File: config.mk
export PLATFORM = ihp-sg13g2
export DESIGN_NAME = uart_rx_fifo
export DESIGN_NICKNAME = d
export VERILOG_FILES = /design/src/rtl/uart_rx_fifo_pkg.sv /design/src/rtl/uart_sync_ff.sv /design/src/rtl/uart_rx_fifo.sv
export SDC_FILE = /design/constraint.sdc
export NUM_CORES = 1
export LEC_CHECK = 0
export BUFFER_PORTS_ARGS = -buffer_cell sg13g2_buf_2
export CORE_ASPECT_RATIO = 0.9
export CORE_MARGIN = 24
export CORE_UTILIZATION = 55
export CTS_BUF_LIST = sg13g2_buf_4 sg13g2_buf_8
export DETAILED_ROUTE_END_ITERATION = 6
export PLACE_DENSITY = 0.85
export SLEW_MARGIN = 20
export SYNTH_ARGS = -nofsm -noshare
export SYNTH_HDL_FRONTEND = slang
export SYNTH_SLANG_ARGS = --single-unit
File: constraint.sdc
create_clock -name clk -period 1.4 [get_ports clk]
set_input_delay 0.14 -clock clk [delete_from_list [all_inputs] [get_ports clk]]
set_output_delay 0.14 -clock clk [all_outputs]
set_load 0.02 [all_outputs]
File: src/rtl/uart_rx_fifo_pkg.sv
// Shared constants for the UART receive-side buffer.
// The receiver uses the same byte width, synchroniser depth and idle levels.
package uart_rx_fifo_pkg;

    localparam int unsigned UART_DATA_W      = 8;
    localparam int unsigned UART_SYNC_STAGES = 2;
    localparam int unsigned FIFO_DEPTH       = 16;

    // Idle levels of the receiver handshake lines.
    localparam logic RX_COMPLETE_IDLE = 1'b1;
    localparam logic RX_ERROR_IDLE    = 1'b0;

endpackage : uart_rx_fifo_pkg

File: src/rtl/uart_sync_ff.sv
// Single-bit synchroniser chain for asynchronous control inputs.
// Ports:
//   clk   - destination clock
//   rst_n - asynchronous reset, active low; every stage resets to RST_VAL
//   d     - asynchronous input
//   q     - synchronised output (last stage)
module uart_sync_ff #(
    parameter int unsigned STAGES  = 2,
    parameter logic        RST_VAL = 1'b0
) (
    input  logic clk,
    input  logic rst_n,
    input  logic d,
    output logic q
);

    logic [STAGES-1:0] sync_q;
    logic [STAGES-1:0] sync_d;

    // Shift the input in at bit 0; the output is the oldest stage.
    always_comb begin
        sync_d = {sync_q[STAGES-2:0], d};
    end

    always_ff @(posedge clk or negedge rst_n) begin
        if (!rst_n) begin
            sync_q <= {STAGES{RST_VAL}};
        end else begin
            sync_q <= sync_d;
        end
    end

    assign q = sync_q[STAGES-1];

endmodule : uart_sync_ff

File: src/rtl/uart_rx_fifo.sv
// Receive-side buffer behind the UART receiver: brings each completed byte
// into the system clock domain and stores it in a first-word-fall-through
// FIFO, with sticky framing-error and overflow flags.
// Ports:
//   clk, rst_n   - system clock, asynchronous active-low reset
//   rx_data      - byte from the receiver (stable bus, qualified by the strobe)
//   rx_complete  - active-low byte strobe; falling edge marks a new byte
//   rx_error     - receiver error level
//   rd_en        - pop the head entry (ignored while empty)
//   err_clr      - clear err_flag and overflow
//   rd_data      - head entry, valid while empty=0
//   empty, full, count - FIFO occupancy
//   err_flag     - sticky, set on a synchronised rising edge of rx_error
//   overflow     - sticky, set when a byte is dropped because the FIFO is full
module uart_rx_fifo
    import uart_rx_fifo_pkg::*;
#(
    parameter int unsigned DATA_W      = UART_DATA_W,
    parameter int unsigned DEPTH       = FIFO_DEPTH,
    parameter int unsigned ADDR_W      = $clog2(DEPTH),
    parameter int unsigned SYNC_STAGES = UART_SYNC_STAGES
) (
    input  logic              clk,
    input  logic              rst_n,
    input  logic [DATA_W-1:0] rx_data,
    input  logic              rx_complete,
    input  logic              rx_error,
    input  logic              rd_en,
    input  logic              err_clr,
    output logic [DATA_W-1:0] rd_data,
    output logic              empty,
    output logic              full,
    output logic [ADDR_W:0]   count,
    output logic              err_flag,
    output logic              overflow
);

    localparam int unsigned CNT_W = ADDR_W + 1;

    logic cpl_sync;
    logic err_sync;

    uart_sync_ff #(
        .STAGES  (SYNC_STAGES),
        .RST_VAL (RX_COMPLETE_IDLE)
    ) u_sync_cpl (
        .clk   (clk),
        .rst_n (rst_n),
        .d     (rx_complete),
        .q     (cpl_sync)
    );

    uart_sync_ff #(
        .STAGES  (SYNC_STAGES),
        .RST_VAL (RX_ERROR_IDLE)
    ) u_sync_err (
        .clk   (clk),
        .rst_n (rst_n),
        .d     (rx_error),
        .q     (err_sync)
    );

    logic              cpl_prev_q, cpl_prev_d;
    logic              err_prev_q, err_prev_d;
    logic [DATA_W-1:0] cap_data_q, cap_data_d;
    logic              push_q, push_d;
    logic [ADDR_W-1:0] wr_ptr_q, wr_ptr_d;
    logic [ADDR_W-1:0] rd_ptr_q, rd_ptr_d;
    logic [CNT_W-1:0]  count_q, count_d;
    logic              err_flag_q, err_flag_d;
    logic              overflow_q, overflow_d;
    logic [DATA_W-1:0] mem_q [DEPTH];

    logic fall_det;
    logic rise_det;
    logic empty_c;
    logic full_c;
    logic do_push;
    logic do_pop;

    assign empty_c = (count_q == '0);
    assign full_c  = (count_q == CNT_W'(DEPTH));

    // Edge detection, capture, pointer/count and sticky flag next-state.
    always_comb begin
        cpl_prev_d = cpl_sync;
        err_prev_d = err_sync;
        cap_data_d = cap_data_q;
        push_d     = 1'b0;
        wr_ptr_d   = wr_ptr_q;
        rd_ptr_d   = rd_ptr_q;
        count_d    = count_q;
        err_flag_d = err_flag_q;
        overflow_d = overflow_q;

        fall_det = cpl_prev_q & ~cpl_sync;
        rise_det = ~err_prev_q & err_sync;

        // rx_data is held stable by the receiver, so it is sampled directly.
        if (fall_det) begin
            cap_data_d = rx_data;
            push_d     = 1'b1;
        end

        do_pop  = rd_en & ~empty_c;
        // A pop frees the slot in the same cycle, so push-while-full is legal with rd_en.
        do_push = push_q & (~full_c | do_pop);

        if (do_push) begin
            wr_ptr_d = wr_ptr_q + ADDR_W'(1);
        end
        if (do_pop) begin
            rd_ptr_d = rd_ptr_q + ADDR_W'(1);
        end
        if (do_push && !do_pop) begin
            count_d = count_q + CNT_W'(1);
        end else if (do_pop && !do_push) begin
            count_d = count_q - CNT_W'(1);
        end

        // Set events take priority over a simultaneous clear.
        if (err_clr) begin
            err_flag_d = 1'b0;
            overflow_d = 1'b0;
        end
        if (rise_det) begin
            err_flag_d = 1'b1;
        end
        if (push_q && !do_push) begin
            overflow_d = 1'b1;
        end
    end

    always_ff @(posedge clk or negedge rst_n) begin
        if (!rst_n) begin
            cpl_prev_q <= RX_COMPLETE_IDLE;
            err_prev_q <= RX_ERROR_IDLE;
            cap_data_q <= '0;
            push_q     <= 1'b0;
            wr_ptr_q   <= '0;
            rd_ptr_q   <= '0;
            count_q    <= '0;
            err_flag_q <= 1'b0;
            overflow_q <= 1'b0;
        end else begin
            cpl_prev_q <= cpl_prev_d;
            err_prev_q <= err_prev_d;
            cap_data_q <= cap_data_d;
            push_q     <= push_d;
            wr_ptr_q   <= wr_ptr_d;
            rd_ptr_q   <= rd_ptr_d;
            count_q    <= count_d;
            err_flag_q <= err_flag_d;
            overflow_q <= overflow_d;
        end
    end

    // Storage has no reset; contents are only visible through count-qualified reads.
    always_ff @(posedge clk) begin
        if (do_push) begin
            mem_q[wr_ptr_q] <= cap_data_q;
        end
    end

    // FWFT head; forced to zero while empty so reset shows a clean bus.
    assign rd_data  = empty_c ? '0 : mem_q[rd_ptr_q];
    assign empty    = empty_c;
    assign full     = full_c;
    assign count    = count_q;
    assign err_flag = err_flag_q;
    assign overflow = overflow_q;

endmodule : uart_rx_fifo

File: ihp-sg13g2_excerpts/config.mk
# Excerpt of ihp-sg13g2/config.mk
# A value set with ?= is a default, which the design's own settings replace.
export DONT_USE_CELLS += \
sg13g2_lgcp_1 \
sg13g2_sighold \
sg13g2_slgcp_1 \
sg13g2_dfrbp_2
export MIN_ROUTING_LAYER    ?= Metal2
export MAX_ROUTING_LAYER    ?= Metal5
File: ihp-sg13g2_excerpts/tech.lef
# Excerpt of ihp-sg13g2/lef/sg13g2_tech.lef
LAYER Metal1
  TYPE ROUTING ;
  DIRECTION HORIZONTAL ;
  PITCH 0.42 ;
  WIDTH 0.16 ;
END Metal1
LAYER Metal2
  TYPE ROUTING ;
  DIRECTION VERTICAL ;
  PITCH 0.48 ;
  WIDTH 0.20 ;
END Metal2
LAYER Metal3
  TYPE ROUTING ;
  DIRECTION HORIZONTAL ;
  PITCH 0.42 ;
  WIDTH 0.20 ;
END Metal3
LAYER Metal4
  TYPE ROUTING ;
  DIRECTION VERTICAL ;
  PITCH 0.48 ;
  WIDTH 0.20 ;
END Metal4
LAYER Metal5
  TYPE ROUTING ;
  DIRECTION HORIZONTAL ;
  PITCH 0.42 ;
  WIDTH 0.20 ;
END Metal5
# Excerpt of ihp-sg13g2/lef/sg13g2_stdcell.lef
SITE CoreSite
  CLASS CORE ;
  SIZE 0.48 BY 3.78 ;
END CoreSite
File: ihp-sg13g2_excerpts/setRC.tcl
# Excerpt of ihp-sg13g2/setRC.tcl
# Resistance in kohm and capacitance in pF, per um of wire. Final timing uses extracted values instead.
set_layer_rc -layer Metal2 -resistance 2.53519E-03 -capacitance 1.69121E-04
set_layer_rc -layer Metal3 -resistance 1.54329E-03 -capacitance 1.82832E-04
set_layer_rc -layer Metal4 -resistance 6.31424E-04 -capacitance 1.66454E-04
set_layer_rc -layer Metal5 -resistance 6.84051E-04 -capacitance 8.57431E-05
set_wire_rc -signal -resistance 2.07259E-03 -capacitance 1.73072E-04
set_wire_rc -clock -resistance 2.48603E-03 -capacitance 1.44812E-04
File: ihp-sg13g2_excerpts/cells.lib
/* An excerpt, not the whole library; the values are those that the flow read. It holds, for a
   selection of cell families, the type with the most total area after synthesis (run 1). It also
   covers part of the worst setup path after synthesis (run 1). Some of that path's arcs have their
   delay table, in full. Further tables are examples, with their first few index points only.
   Everything else is left out. */
/* ihp-sg13g2/lib/sg13g2_stdcell_typ_1p20V_25C.lib */
library (sg13g2_stdcell_typ_1p20V_25C) {
  delay_model : table_lookup;
  capacitive_load_unit (1,pf);
  leakage_power_unit : "1pW";
  time_unit : "1ns";
  voltage_unit : "1V";
  input_threshold_pct_fall : 50;
  input_threshold_pct_rise : 50;
  nom_temperature : 25;
  nom_voltage : 1.2;
  output_threshold_pct_fall : 50;
  output_threshold_pct_rise : 50;
  slew_lower_threshold_pct_fall : 20;
  slew_lower_threshold_pct_rise : 20;
  slew_upper_threshold_pct_fall : 80;
  slew_upper_threshold_pct_rise : 80;
  operating_conditions (sg13g2_stdcell_typ_1p20V_25C) {
    process : 1;
    temperature : 25;
    voltage : 1.2;
  }
  power_lut_template (POWER_7x7ds1) {
    variable_1 : input_transition_time;
    variable_2 : total_output_net_capacitance;
  }
  lu_table_template (TIMING_DELAY_7x7ds1) {
    variable_1 : input_net_transition;
    variable_2 : total_output_net_capacitance;
  }
  power_lut_template (passive_POWER_7x1ds1) {
    variable_1 : input_transition_time;
  }
  cell (sg13g2_buf_4) {
    area : 14.5152;
    cell_leakage_power : 337.354;
    pin (X) {
      direction : "output";
      function : "A";
      timing () {
        related_pin : "A";
        timing_sense : positive_unate;
        timing_type : combinational;
        cell_fall (TIMING_DELAY_7x7ds1) {
          index_1 ("0.0186, 0.0966, 0.174, 0.3294, 0.6408, 1.263, 2.5074");
          index_2 ("0.001, 0.0936, 0.156, 0.2592, 0.432, 0.72, 1.2");
          values ( \
            "0.0624446, 0.126646, 0.162059, 0.219971, 0.3164, 0.47678, 0.744084", \
            "0.0998451, 0.165055, 0.200625, 0.258456, 0.354944, 0.515315, 0.782426", \
            "0.124525, 0.191821, 0.227359, 0.285247, 0.381483, 0.541902, 0.809068", \
            "0.159644, 0.231784, 0.267445, 0.325087, 0.421314, 0.581694, 0.848629", \
            "0.206049, 0.287523, 0.324136, 0.381138, 0.476863, 0.636349, 0.903047", \
            "0.260422, 0.356317, 0.393672, 0.451581, 0.546171, 0.704788, 0.970741", \
            "0.316414, 0.433542, 0.476436, 0.536923, 0.632485, 0.792146, 1.05667" \
          );
        }
      }
    }
    pin (A) {
      direction : "input";
      capacitance : 0.00370215;
    }
  }
  cell (sg13g2_dfrbpq_1) {
    area : 48.9888;
    cell_leakage_power : 510.516;
    pin (Q) {
      direction : "output";
      function : "IQ";
    }
    pin (CLK) {
      direction : "input";
      capacitance : 0.00276968;
      internal_power () {
        rise_power (passive_POWER_7x1ds1) {
          index_1 ("0.0186, 0.0966");
          values ( \
            "0.0110468, 0.0106605" \
          );
        }
      }
    }
    pin (D) {
      direction : "input";
      capacitance : 0.00141962;
    }
    pin (RESET_B) {
      direction : "input";
      capacitance : 0.00508666;
    }
    ff (IQ,IQN) {
      clear : "RESET_B'";
      clocked_on : "CLK";
      next_state : "D";
    }
  }
  cell (sg13g2_mux2_1) {
    area : 18.144;
    cell_leakage_power : 246.339;
    pin (X) {
      direction : "output";
      function : "(!S*A0)+(S*A1)";
      internal_power () {
        related_pin : "S";
        rise_power (POWER_7x7ds1) {
          index_1 ("0.0186, 0.0966, 0.174");
          index_2 ("0.001, 0.0234, 0.039");
          values ( \
            "0.00907677, 0.00945737, 0.00948487", \
            "0.00898543, 0.00934673, 0.00940513", \
            "0.00895423, 0.00924473, 0.00930633" \
          );
        }
      }
    }
    pin (A0) {
      direction : "input";
      capacitance : 0.00278055;
    }
    pin (A1) {
      direction : "input";
      capacitance : 0.00288461;
    }
    pin (S) {
      direction : "input";
      capacitance : 0.00505031;
    }
  }
  cell (sg13g2_or3_1) {
    area : 12.7008;
    pin (X) {
      direction : "output";
      function : "(A+B+C)";
      timing () {
        related_pin : "A";
        timing_sense : positive_unate;
        timing_type : combinational;
        cell_fall (TIMING_DELAY_7x7ds1) {
          index_1 ("0.0186, 0.0966, 0.174, 0.3294, 0.6408, 1.263, 2.5074");
          index_2 ("0.001, 0.0234, 0.039, 0.0648, 0.108, 0.18, 0.3");
          values ( \
            "0.132965, 0.207909, 0.245782, 0.305111, 0.401713, 0.561634, 0.828192", \
            "0.159973, 0.235072, 0.273302, 0.332383, 0.429097, 0.589222, 0.855583", \
            "0.178827, 0.255109, 0.293378, 0.352727, 0.449475, 0.60967, 0.876495", \
            "0.206622, 0.286128, 0.324857, 0.384753, 0.481679, 0.642128, 0.908467", \
            "0.24427, 0.330144, 0.37013, 0.430836, 0.528326, 0.689079, 0.955634", \
            "0.289258, 0.387902, 0.430569, 0.492616, 0.591322, 0.751431, 1.01868", \
            "0.342983, 0.462711, 0.511699, 0.57969, 0.682165, 0.843963, 1.11106" \
          );
        }
      }
    }
    pin (A) {
      direction : "input";
      capacitance : 0.00259423;
    }
    pin (B) {
      direction : "input";
      capacitance : 0.00252763;
    }
    pin (C) {
      direction : "input";
      capacitance : 0.00240308;
    }
  }
}
### Cells and area after synthesis (run 1), for the excerpt's cell types

Cells by type
* dfrbpq_1: count 158, area 7740.2 um2
* mux2_1: count 146, area 2649.0 um2
* buf_4: count 19, area 275.8 um2
* or3_1: count 4, area 50.8 um2
* other types (28): count 183, area 2777.8 um2
* total: count 510, area 13493.6 um2

### Worst setup path after synthesis (run 1), arc by arc

Ideal clock, no wire load.

* path type: reg-to-reg
* launch clock arrival: 0.0000 ns

Arcs
* dfrbpq_1: timing arc CLK to Q, edge in and out rise to fall, input slew 0.0000 ns, load 0.0372 pF, cell delay 0.2306 ns, output arrival 0.2306 ns
* or3_1: timing arc A to X, edge in and out fall to fall, input slew 0.1196 ns, load 0.0036 pF, cell delay 0.1741 ns, output arrival 0.4048 ns
* buf_4: timing arc A to X, edge in and out fall to fall, input slew 0.0366 ns, load 0.0240 pF, cell delay 0.0871 ns, output arrival 0.4919 ns
* or3_2: timing arc B to X, edge in and out fall to fall, input slew 0.0337 ns, load 0.0109 pF, cell delay 0.1874 ns, output arrival 0.6793 ns
* buf_8: timing arc A to X, edge in and out fall to fall, input slew 0.0534 ns, load 0.0285 pF, cell delay 0.0894 ns, output arrival 0.7687 ns
* nand3b_1: timing arc C to Y, edge in and out fall to rise, input slew 0.0274 ns, load 0.0087 pF, cell delay 0.0577 ns, output arrival 0.8264 ns
* buf_8: timing arc A to X, edge in and out rise to rise, input slew 0.0602 ns, load 0.0408 pF, cell delay 0.0917 ns, output arrival 0.9181 ns
* mux2_1: timing arc S to X, edge in and out rise to fall, input slew 0.0353 ns, load 0.0014 pF, cell delay 0.1470 ns, output arrival 1.0651 ns

* arrival time: 1.0651 ns
* data required time: 1.2778 ns
* slack: 0.2127 ns

==> results.toml, run 1 <==
[outcome]
outcome = "finished with violations"
violations = "fanout limit, setup timing"

[synth]
synth-seq-cells = 158
synth.area.mux_share_pct = 28.67
synthDistinctLibCells = 32
synth_comb_area_leader = "multiplexers"
netlist_area_sq_um = 13490
synth_compound_area_share_pct = 2.205
syn_inst = 510
synthSimpleGateAreaFrac_pct = 4.800
synth-warning-count = 1
synthXorXnorAreaFrac_pct = 1.291
ys_seq_area_share_pct = 57.36
synth_flop_cell = "dfrbpq_1"
syn_area_per_cell_sq_um = 26.46

[global_route]
grt-busiest-layer = "Metal2"
use_metal3_pct = 12.20
gr-usage-metal4_pct = 0.2915
antenna_found_initial = 0
grt_overflow = 0
grtUsagemetal2_pct = 19.65
grt_pass1_vias = 5015
track_usage_pct = 7.839
grt_max_degree = 17
grt_pass1_wl_um = 36990

[sta]
fin_crit_sh_pct = 109.5
drv_fanout = 1
max_freq_mhz = 652.2
fin_crit_ns = 1.533
rsz0062_at_grt = "true"
fin_setup_tns_ns = -0.8604
drv_slew = 0
tightest_slew_ns = 0.4748
hold_violations = 0
setup_viol = 9
hold_ws_ns = 0.02862
skew_ns = 0.008718
timing.final.ws_setup_ns = -0.1332
relSlewSlack_pct = 81.06

[min_path]
holdCritPathClass = "primary input to flip-flop"

[place]
place_congestion = 0.4671
dp_hpwl_um = 16730
port_buffers = 30
pre_cts_slack_ns = -0.08680

[clock_tree]
cts_buffers = 49
clkSinkCount = 158
h-tree-depth = 5
clk_path_buf_depth = 3
path_clk_slew_ns = 0.03
cts_tree = "done"
root_buffer = "buf_8"
insertion_delay_ns = 0.31

[routing]
vias = 4653
firstDrtPassIters = 4
detail-route-antenna-nets = 0
routed_via_density = 6.155
drc = 0
drt_iter0_markers = 323
wl_um = 24200
wl_per_cell_um = 32.01

[critical_path]
timing.rr.end = "mem_q[4][0]"
critical_path_class = "flip-flop to output pin"
startpoint = "count[2]"
cp_data_required_time_ns = 1.26
timing.rr.start = "count[2]"
worst_ep_arrival_time_ns = 1.39
start_kind = "flip-flop"
reg2reg_depth = 7
r2r_slack_ns = 0.03
cp_max_fo = 5
cp-endpoint = "rd_data[5]"
endpoint_kind = "output pin"

[cells_and_area]
drive_gt1_share_pct = 17.06
final_core_util_pct = 69.00
num_antenna_cells = 0
multiInputGateArea_sq_um = 5002
fillers = 941
register_area_sq_um = 7746
syn_to_final_growth_pct = 20.92
finalNetCount = 770

[die]
tapCellCount = 0
dieArea_sq_um = 41900
die_h_um = 196.6
die_w_um = 213.1
std_cell_rows = 38
start_util_pct = 57.06
core_area_sq_um = 23650
ios = 31

[run]
maxCapViolCount = 0

[power_and_ir_drop]
p_leak_nw = 598.0
peakVddDrop_mv = 9.959
power_density_nw_per_um2 = 1132
p_total_mw = 18.48
-- stage by stage --
step	std cells	area, sq um
2_1_floorplan	637	14420
3_3_place_gp	689	14690
3_5_place_dp	689	14690
4_1_cts	748	16130
5_1_grt	756	16320
6_report	756	16320
-- cells in the final DEF, fill, tap and decap left out, types with 6 or more instances in the layout --
master,count
xnor2_1,10
buf_2,38
tiehi,128
nand2_1,6
buf_4,12
inv_1,8
o21ai_1,20
mux4_1,32
mux2_1,146
nand2b_1,11
a21oi_1,8
buf_8,65
nor3_1,7
buf_1,52
dlygate4sd3_1,7
dfrbpq_1,155
nand3_1,11
-- cell families after synthesis --
logic type      Yosys count
compound gates           32
mux                     178
buf+inv                  65
flops                   158
simple gates             64
other cells               1
xor+xnor                 12
-- cells in the mapped netlist, types with 2 or more instances --
library cell / count / area share (%)
a21oi_1: 9 / 0.61
a22oi_1: 2 / 0.16
buf_1: 22 / 1.2
buf_2: 8 / 0.54
buf_4: 19 / 2.0
buf_8: 9 / 1.6
dfrbpq_1: 158 / 57
inv_1: 7 / 0.28
mux2_1: 146 / 20
mux4_1: 32 / 9.0
nand2_1: 6 / 0.32
nand2b_1: 11 / 0.74
nand3_1: 11 / 0.74
nand3b_1: 2 / 0.19
nand4_1: 2 / 0.16
nor2_1: 4 / 0.22
nor2b_1: 5 / 0.34
nor2b_2: 2 / 0.19
nor3_1: 8 / 0.54
nor4_1: 2 / 0.16
nor4_2: 2 / 0.32
o21ai_1: 20 / 1.3
or3_1: 4 / 0.38
xnor2_1: 10 / 1.1
xor2_1: 2 / 0.22
-- sequential cells by signal, indices dropped and copies added (netlist names), 2 cells and up --
signal,cells
count,5
cap_data_q,8
u_sync_cpl.sync_q,2
u_sync_err.sync_q,2
wr_ptr_q,4
rd_ptr_q,4
mem_q,128
-- layer usage --
layer	vias up	wire length [um]
Metal5	-	52
Metal2	2159	12860
Metal4	2	1158
Metal1	2365	-
Metal3	127	10130
-- worst min path at each step --
stage | start | endpoint | depth (start not counted)
floorplan | rx_error | u_sync_err.sync_q[0] | 0
global placement | u_sync_err.sync_q[0] | u_sync_err.sync_q[1] | 0
detailed placement | u_sync_cpl.sync_q[0] | u_sync_cpl.sync_q[1] | 0
CTS | rx_data[5] | cap_data_q[5] | 2
global route | rx_data[5] | cap_data_q[5] | 2
finish | rx_data[5] | cap_data_q[5] | 2
-- final cells by class --
class / count / area share, %
tie: 128 / 5.693
multi-input combinational: 286 / 30.66
inverter: 7 / 0.2446
clock buffer: 49 / 7.083
clock inverter: 2 / 0.06672
timing repair buffer: 126 / 8.785
sequential: 158 / 47.47
-- repair_timing --
action,CTS,global route
pin swaps,3,5
endpoints found under the setup margin,17,92
setup buffers,6,3
hold endpoints to repair,2,5
hold buffers,2,5
gates resized for setup,35,12
-- power by group --
group / total [mW] / switching (mW) / internal [mW]
Sequential: 9.47 / 0.739 / 8.73
Combinational: 5.09 / 2.03 / 3.06
Clock: 3.92 / 1.36 / 2.56
Total: 18.5 / 4.13 / 14.3
-- worst max-delay path: stages (launching register included) --
cell	delay, ns
dfrbpq_1	0.17
or3_1	0.20
buf_8	0.10
or3_2	0.23
buf_8	0.12
o21ai_1	0.07
a21oi_1	0.08
buf_2	0.12
Note: power is estimated with default switching activity, not from simulation.
==> run 2, diff against run 1 <==
--- a/config.mk
+++ b/config.mk
@@ -11,7 +11,9 @@
 export CORE_UTILIZATION = 55
 export CTS_BUF_LIST = sg13g2_buf_4 sg13g2_buf_8
 export DETAILED_ROUTE_END_ITERATION = 6
+export HOLD_SLACK_MARGIN = 0.1
 export PLACE_DENSITY = 0.85
+export SETUP_SLACK_MARGIN = 0.2
 export SLEW_MARGIN = 20
 export SYNTH_ARGS = -nofsm -noshare
 export SYNTH_HDL_FRONTEND = slang
==> run 2 against run 1 <==
The run still ends with fanout limit, setup timing unresolved; design area up 4.2%; critical path depth up 3; utilization up 2.9 points; non-clock buffer count up 25; die area unchanged; cell count up 3.3%; largest cell class unchanged.
==> results.toml, run 2 (synthesis results as in run 1) <==
[die]
dieArea_sq_um = 41900
die_h_um = 196.6
tapCellCount = 0
core_area_sq_um = 23650
start_util_pct = 57.06
std_cell_rows = 38
die_w_um = 213.1
ios = 31

[critical_path]
cp_num_buf_inv = 6
path_cells = "or3_1 > buf_8 > buf_8 > buf_8 > buf_16 > or3_2 > buf_8 > nand3_1 > buf_8 > mux2_1"
critical-path-top-delay-family = "buffers and inverters"
cp_max_fo = 8
cp_data_required_time_ns = 1.58
start_kind = "flip-flop"
path_common_cell = "buf_8"
slowest_stage = "or3_2"
worst_ep_arrival_time_ns = 1.74
endpoint_kind = "flip-flop"
critical_path_class = "flip-flop to flip-flop"
slowest_delay_ns = 0.23

[routing]
wl_per_cell_um = 36.04
routed_via_density = 6.507
drt_iter0_markers = 422
vias = 5082
wl_um = 28150
drc = 0
firstDrtPassIters = 4
detail-route-antenna-nets = 0

[global_route]
antenna_found_initial = 0
grt-busiest-layer = "Metal2"
use_metal3_pct = 12.33
grt_max_degree = 17
grt_overflow = 0
grtUsagemetal2_pct = 21.88
grt_pass1_wl_um = 39440
gr-usage-metal4_pct = 0.5309
track_usage_pct = 8.423
grt_pass1_vias = 5174

[place]
place_congestion = 0.4671
post-place-cells = 689
dp_hpwl_um = 16730
port_buffers = 30
pre_cts_slack_ns = -0.08680

[cells_and_area]
largest_reg_flops = 128
finalNetCount = 795
drive_gt1_share_pct = 20.87
num_antenna_cells = 0
final_core_util_pct = 71.87
regMostFlops = "mem_q"
stdcell_count = 781
register_area_sq_um = 7747
syn_to_final_growth_pct = 25.96
fillers = 878
final_cell_mix = "dfrbpq_1 (154), mux2_1 (146), tiehi (128)"
multiInputGateArea_sq_um = 5068
final_common_cell = "dfrbpq_1"

[sta]
skew_ns = 0.01471
fin_crit_ns = 1.557
timing.final.ws_setup_ns = -0.1574
drv_slew = 0
drv_fanout = 1
setup_viol = 77
rsz0062_at_grt = "true"
relSlewSlack_pct = 89.48
fin_crit_sh_pct = 111.2
tightest_slew_ns = 0.2637
fin_setup_tns_ns = -6.946
hold_violations = 0
max_freq_mhz = 642.1

[clock_tree]
path_clk_slew_ns = 0.03
h-tree-depth = 5
clk_path_buf_depth = 3
insertion_delay_ns = 0.31
cts_tree = "done"
root_buffer = "buf_8"
cts_buffers = 49
clkSinkCount = 158

[power_and_ir_drop]
power_density_nw_per_um2 = 1121
peakVddDrop_mv = 12.89
p_leak_nw = 575.3
p_total_mw = 19.05

[outcome]
violations = "fanout limit, setup timing"
outcome = "finished with violations"

[min_path]
holdCritPathClass = "primary input to flip-flop"

[run]
maxCapViolCount = 0
==> run 2: cell types whose count changed in the layout (fill, tap and decap cells not counted), sizes merged <==
cell / change
buf: +20
dlygate4sd3: +5
==> run 2: final timing paths <==
check	start	end	slack, ns	depth (start not counted)
worst max-delay path	count[1]	mem_q[6][6]	-0.16	10
worst min-delay path	rd_en	count[0]	0.19	3
worst max register to register	count[1]	mem_q[6][6]	-0.16	10
worst min register to register	u_sync_err.sync_q[0]	u_sync_err.sync_q[1]	0.19	0
max in group asynchronous	rst_n	count[0]	0.66	3
min in group asynchronous	rst_n	u_sync_err.sync_q[0]	0.42	2
==> run 2: worst register-to-register path: stages, from the launching register on <==
cell and delay (ns):
dfrbpq_1 0.18, or3_1 0.20, buf_8 0.10, buf_8 0.07, buf_8 0.07, buf_16 0.07
or3_2 0.23, buf_8 0.11, nand3_1 0.09, buf_8 0.13, mux2_1 0.18
==> run 2: report_power, final <==
group	switching [mW]	total, mW	internal, mW
Sequential	0.805	9.54	8.73
Combinational	2.27	5.55	3.28
Clock	1.40	3.96	2.56
Total	4.48	19.1	14.6
==> run 2: layout make-up <==
class / count / area share, %
clock inverters: 2 / 0.06405
inverters: 7 / 0.2989
flip-flops and latches: 158 / 45.58
tie cells: 128 / 5.465
multi-input cells: 286 / 29.81
clock buffers: 49 / 6.800
repair buffers: 151 / 11.98
==> run 2: metrics by stage <==
step / hold slack (ns) / cell area [sq um]
after floorplan: 0.1722 / 14420
after global placement: 0.1853 / 14690
after detailed placement: 0.1842 / 14690
after CTS: 0.1371 / 16610
after global routing: 0.1847 / 17000
final: 0.1882 / 17000
==> run 2: metal layers <==
layer,wire length [um],share of wire (%)
Metal5,24,0.085
Metal4,2079,7.4
Metal3,10810,38
Metal2,15230,54
==> run 2: what timing repair did <==
item	CTS	global route
endpoints found under the hold margin	15	0
gates cloned	0	0
setup buffers	15	14
pin swaps	12	19
setup endpoints to repair	138	140
hold buffers	12	0
resized for setup	67	41
==> run 3, diff against run 2 <==
--- a/config.mk
+++ b/config.mk
@@ -6,13 +6,15 @@
 export NUM_CORES = 1
 export LEC_CHECK = 0
 export BUFFER_PORTS_ARGS = -buffer_cell sg13g2_buf_2
+export CELL_PAD_IN_SITES_DETAIL_PLACEMENT = 1
+export CELL_PAD_IN_SITES_GLOBAL_PLACEMENT = 2
 export CORE_ASPECT_RATIO = 0.9
 export CORE_MARGIN = 24
-export CORE_UTILIZATION = 55
+export CORE_UTILIZATION = 48
 export CTS_BUF_LIST = sg13g2_buf_4 sg13g2_buf_8
 export DETAILED_ROUTE_END_ITERATION = 6
 export HOLD_SLACK_MARGIN = 0.1
-export PLACE_DENSITY = 0.85
+export PLACE_DENSITY = 0.94
 export SETUP_SLACK_MARGIN = 0.2
 export SLEW_MARGIN = 20
 export SYNTH_ARGS = -nofsm -noshare
==> run 3 against run 2 <==
The run still ends with fanout limit, setup timing unresolved; global-route usage shrank 1.5 points; fmax rose by 6.9%; sequential power about the same; sequential share of layout area is 1.3 points higher; first-iteration DRC count fell by 62%; non-clock buffer count down 23; die area is 11% higher; clock power is 1% lower; register-to-register slack improved by 0.30 ns; count of clock-buffer cells in the layout unchanged; largest cell class unchanged.
==> results.toml, run 3 (synthesis results as in run 1) <==
[outcome]
violations = "fanout limit, setup timing"
outcome = "finished with violations"

[routing]
drt_iter0_markers = 161
detail-route-antenna-nets = 0
routed_via_density = 5.910
drc = 0
firstDrtPassIters = 4
wl_um = 24030
wl_per_cell_um = 31.70
vias = 4480

[critical_path]
cp_num_buf_inv = 2
cp_data_required_time_ns = 1.26
critical-path-top-delay-family = "multiplexers"
slowest_stage = "dfrbpq_2"
path_common_cell = "buf_8"
critical_path_class = "flip-flop to output pin"
path_cells = "buf_8 > mux4_1 > mux2_2 > o21ai_1 > a21oi_2 > buf_8"
slowest_delay_ns = 0.23
worst_ep_arrival_time_ns = 1.32
endpoint_kind = "output pin"
cp_max_fo = 5
start_kind = "flip-flop"

[cells_and_area]
fillers = 1513
final_common_cell = "dfrbpq_1"
largest_reg_flops = 128
final_core_util_pct = 60.37
regMostFlops = "mem_q"
finalNetCount = 772
final_cell_mix = "dfrbpq_1 (153), mux2_1 (145), tiehi (128)"
syn_to_final_growth_pct = 22.47
drive_gt1_share_pct = 18.34
num_antenna_cells = 0

[clock_tree]
cts_buffers = 49
cts_tree = "done"
root_buffer = "buf_8"
h-tree-depth = 5
clk_path_buf_depth = 3
clkSinkCount = 158
insertion_delay_ns = 0.30
path_clk_slew_ns = 0.03

[place]
place_congestion = 0.4733
dp_hpwl_um = 16820
pre_cts_slack_ns = 0.06277
port_buffers = 30

[power_and_ir_drop]
peakVddDrop_mv = 9.071
p_total_mw = 18.63
p_leak_nw = 741.2
power_density_nw_per_um2 = 1127

[sta]
fin_crit_sh_pct = 104.1
drv_slew = 0
fin_crit_ns = 1.457
relSlewSlack_pct = 89.66
setup_viol = 8
max_freq_mhz = 686.5
hold_ws_ns = 0.1567
rsz0062_at_grt = "true"
hold_violations = 0
tightest_slew_ns = 0.2593
skew_ns = 0.004603
drv_fanout = 1
timing.final.ws_setup_ns = -0.05673

[run]
maxCapViolCount = 0

[global_route]
track_usage_pct = 6.881
grt_max_degree = 17
grt_pass1_wl_um = 36630
grt_overflow = 0
grt_pass1_vias = 5088
antenna_found_initial = 0

[die]
tapCellCount = 0
start_util_pct = 49.29
die_w_um = 224.7
die_h_um = 207.1
ios = 31
std_cell_rows = 41
core_area_sq_um = 27380
dieArea_sq_um = 46530

[min_path]
holdCritPathClass = "primary input to flip-flop"
## run 3: changes by cell type in the layout (fill, tap and decap cells not counted), moves of 3 or more
cell / change
nor3_2: -8
buf_8: -17
nand2_1: +3
nor3_1: +8
buf_2: -12
buf_4: +12
nand2_2: -3
buf_1: -5
## run 3: worst paths after layout
check / startpoint / to / slack [ns] / cells past startpoint
worst max-delay path: rd_ptr_q[3] / rd_data[3] / -0.06 / 6
worst min-delay path: rd_en / count[0] / 0.16 / 3
worst max register to register: count[3] / mem_q[4][6] / 0.14 / 7
worst min register to register: u_sync_cpl.sync_q[0] / u_sync_cpl.sync_q[1] / 0.19 / 0
max in group asynchronous: rst_n / count[2] / 0.60 / 3
min in group asynchronous: rst_n / wr_ptr_q[0] / 0.47 / 2
## run 3: power breakdown
part           total, mW  internal (mW)  switching (mW)
clock               3.92           2.56            1.36
combinational       5.19           3.16            2.02
sequential          9.52           8.73           0.785
## run 3: layer usage
layer,up-vias,wire length (um),track usage [%]
Metal1,2368,-,-
Metal2,2082,13590,17.19
Metal3,30,10250,11.05
Metal4,0,185,0
Metal5,-,0,0
## run 3: tightest hold or removal path, stage by stage
cell	delay (ns)
buf_2	0.09
xnor2_1	0.07
mux2_1	0.12
## run 3: final cells by class
| type | count | area, sq um | area share [%] |
|---|---|---|---|
| Clock inverter | 2 | 10.89 | 0.06588 |
| Multi-Input combinational cell | 286 | 5011 | 30.32 |
| Tie cell | 128 | 929.0 | 5.621 |
| Clock buffer | 49 | 1156 | 6.994 |
| Timing Repair Buffer | 128 | 1618 | 9.794 |
| Sequential cell | 158 | 7749 | 46.89 |
| Inverter | 7 | 50.80 | 0.3074 |
## run 3: through the flow
stage / cell area, sq um / setup TNS [ns] / cells
final: 16530 / -0.3277 / 758
after global routing: 16530 / -1.120 / 758
after CTS: 16270 / -0.6443 / 749
after detailed placement: 14630 / 0 / 678
after global placement: 14630 / 0 / 678
after floorplan: 14420 / 0 / 637
## run 3: what timing repair did
item | CTS | global route
resized for setup | 44 | 23
pin swaps | 9 | 7
hold buffers | 12 | 0
setup buffers | 8 | 9
endpoints found under the setup margin | 138 | 141
endpoints found under the hold margin | 15 | 0
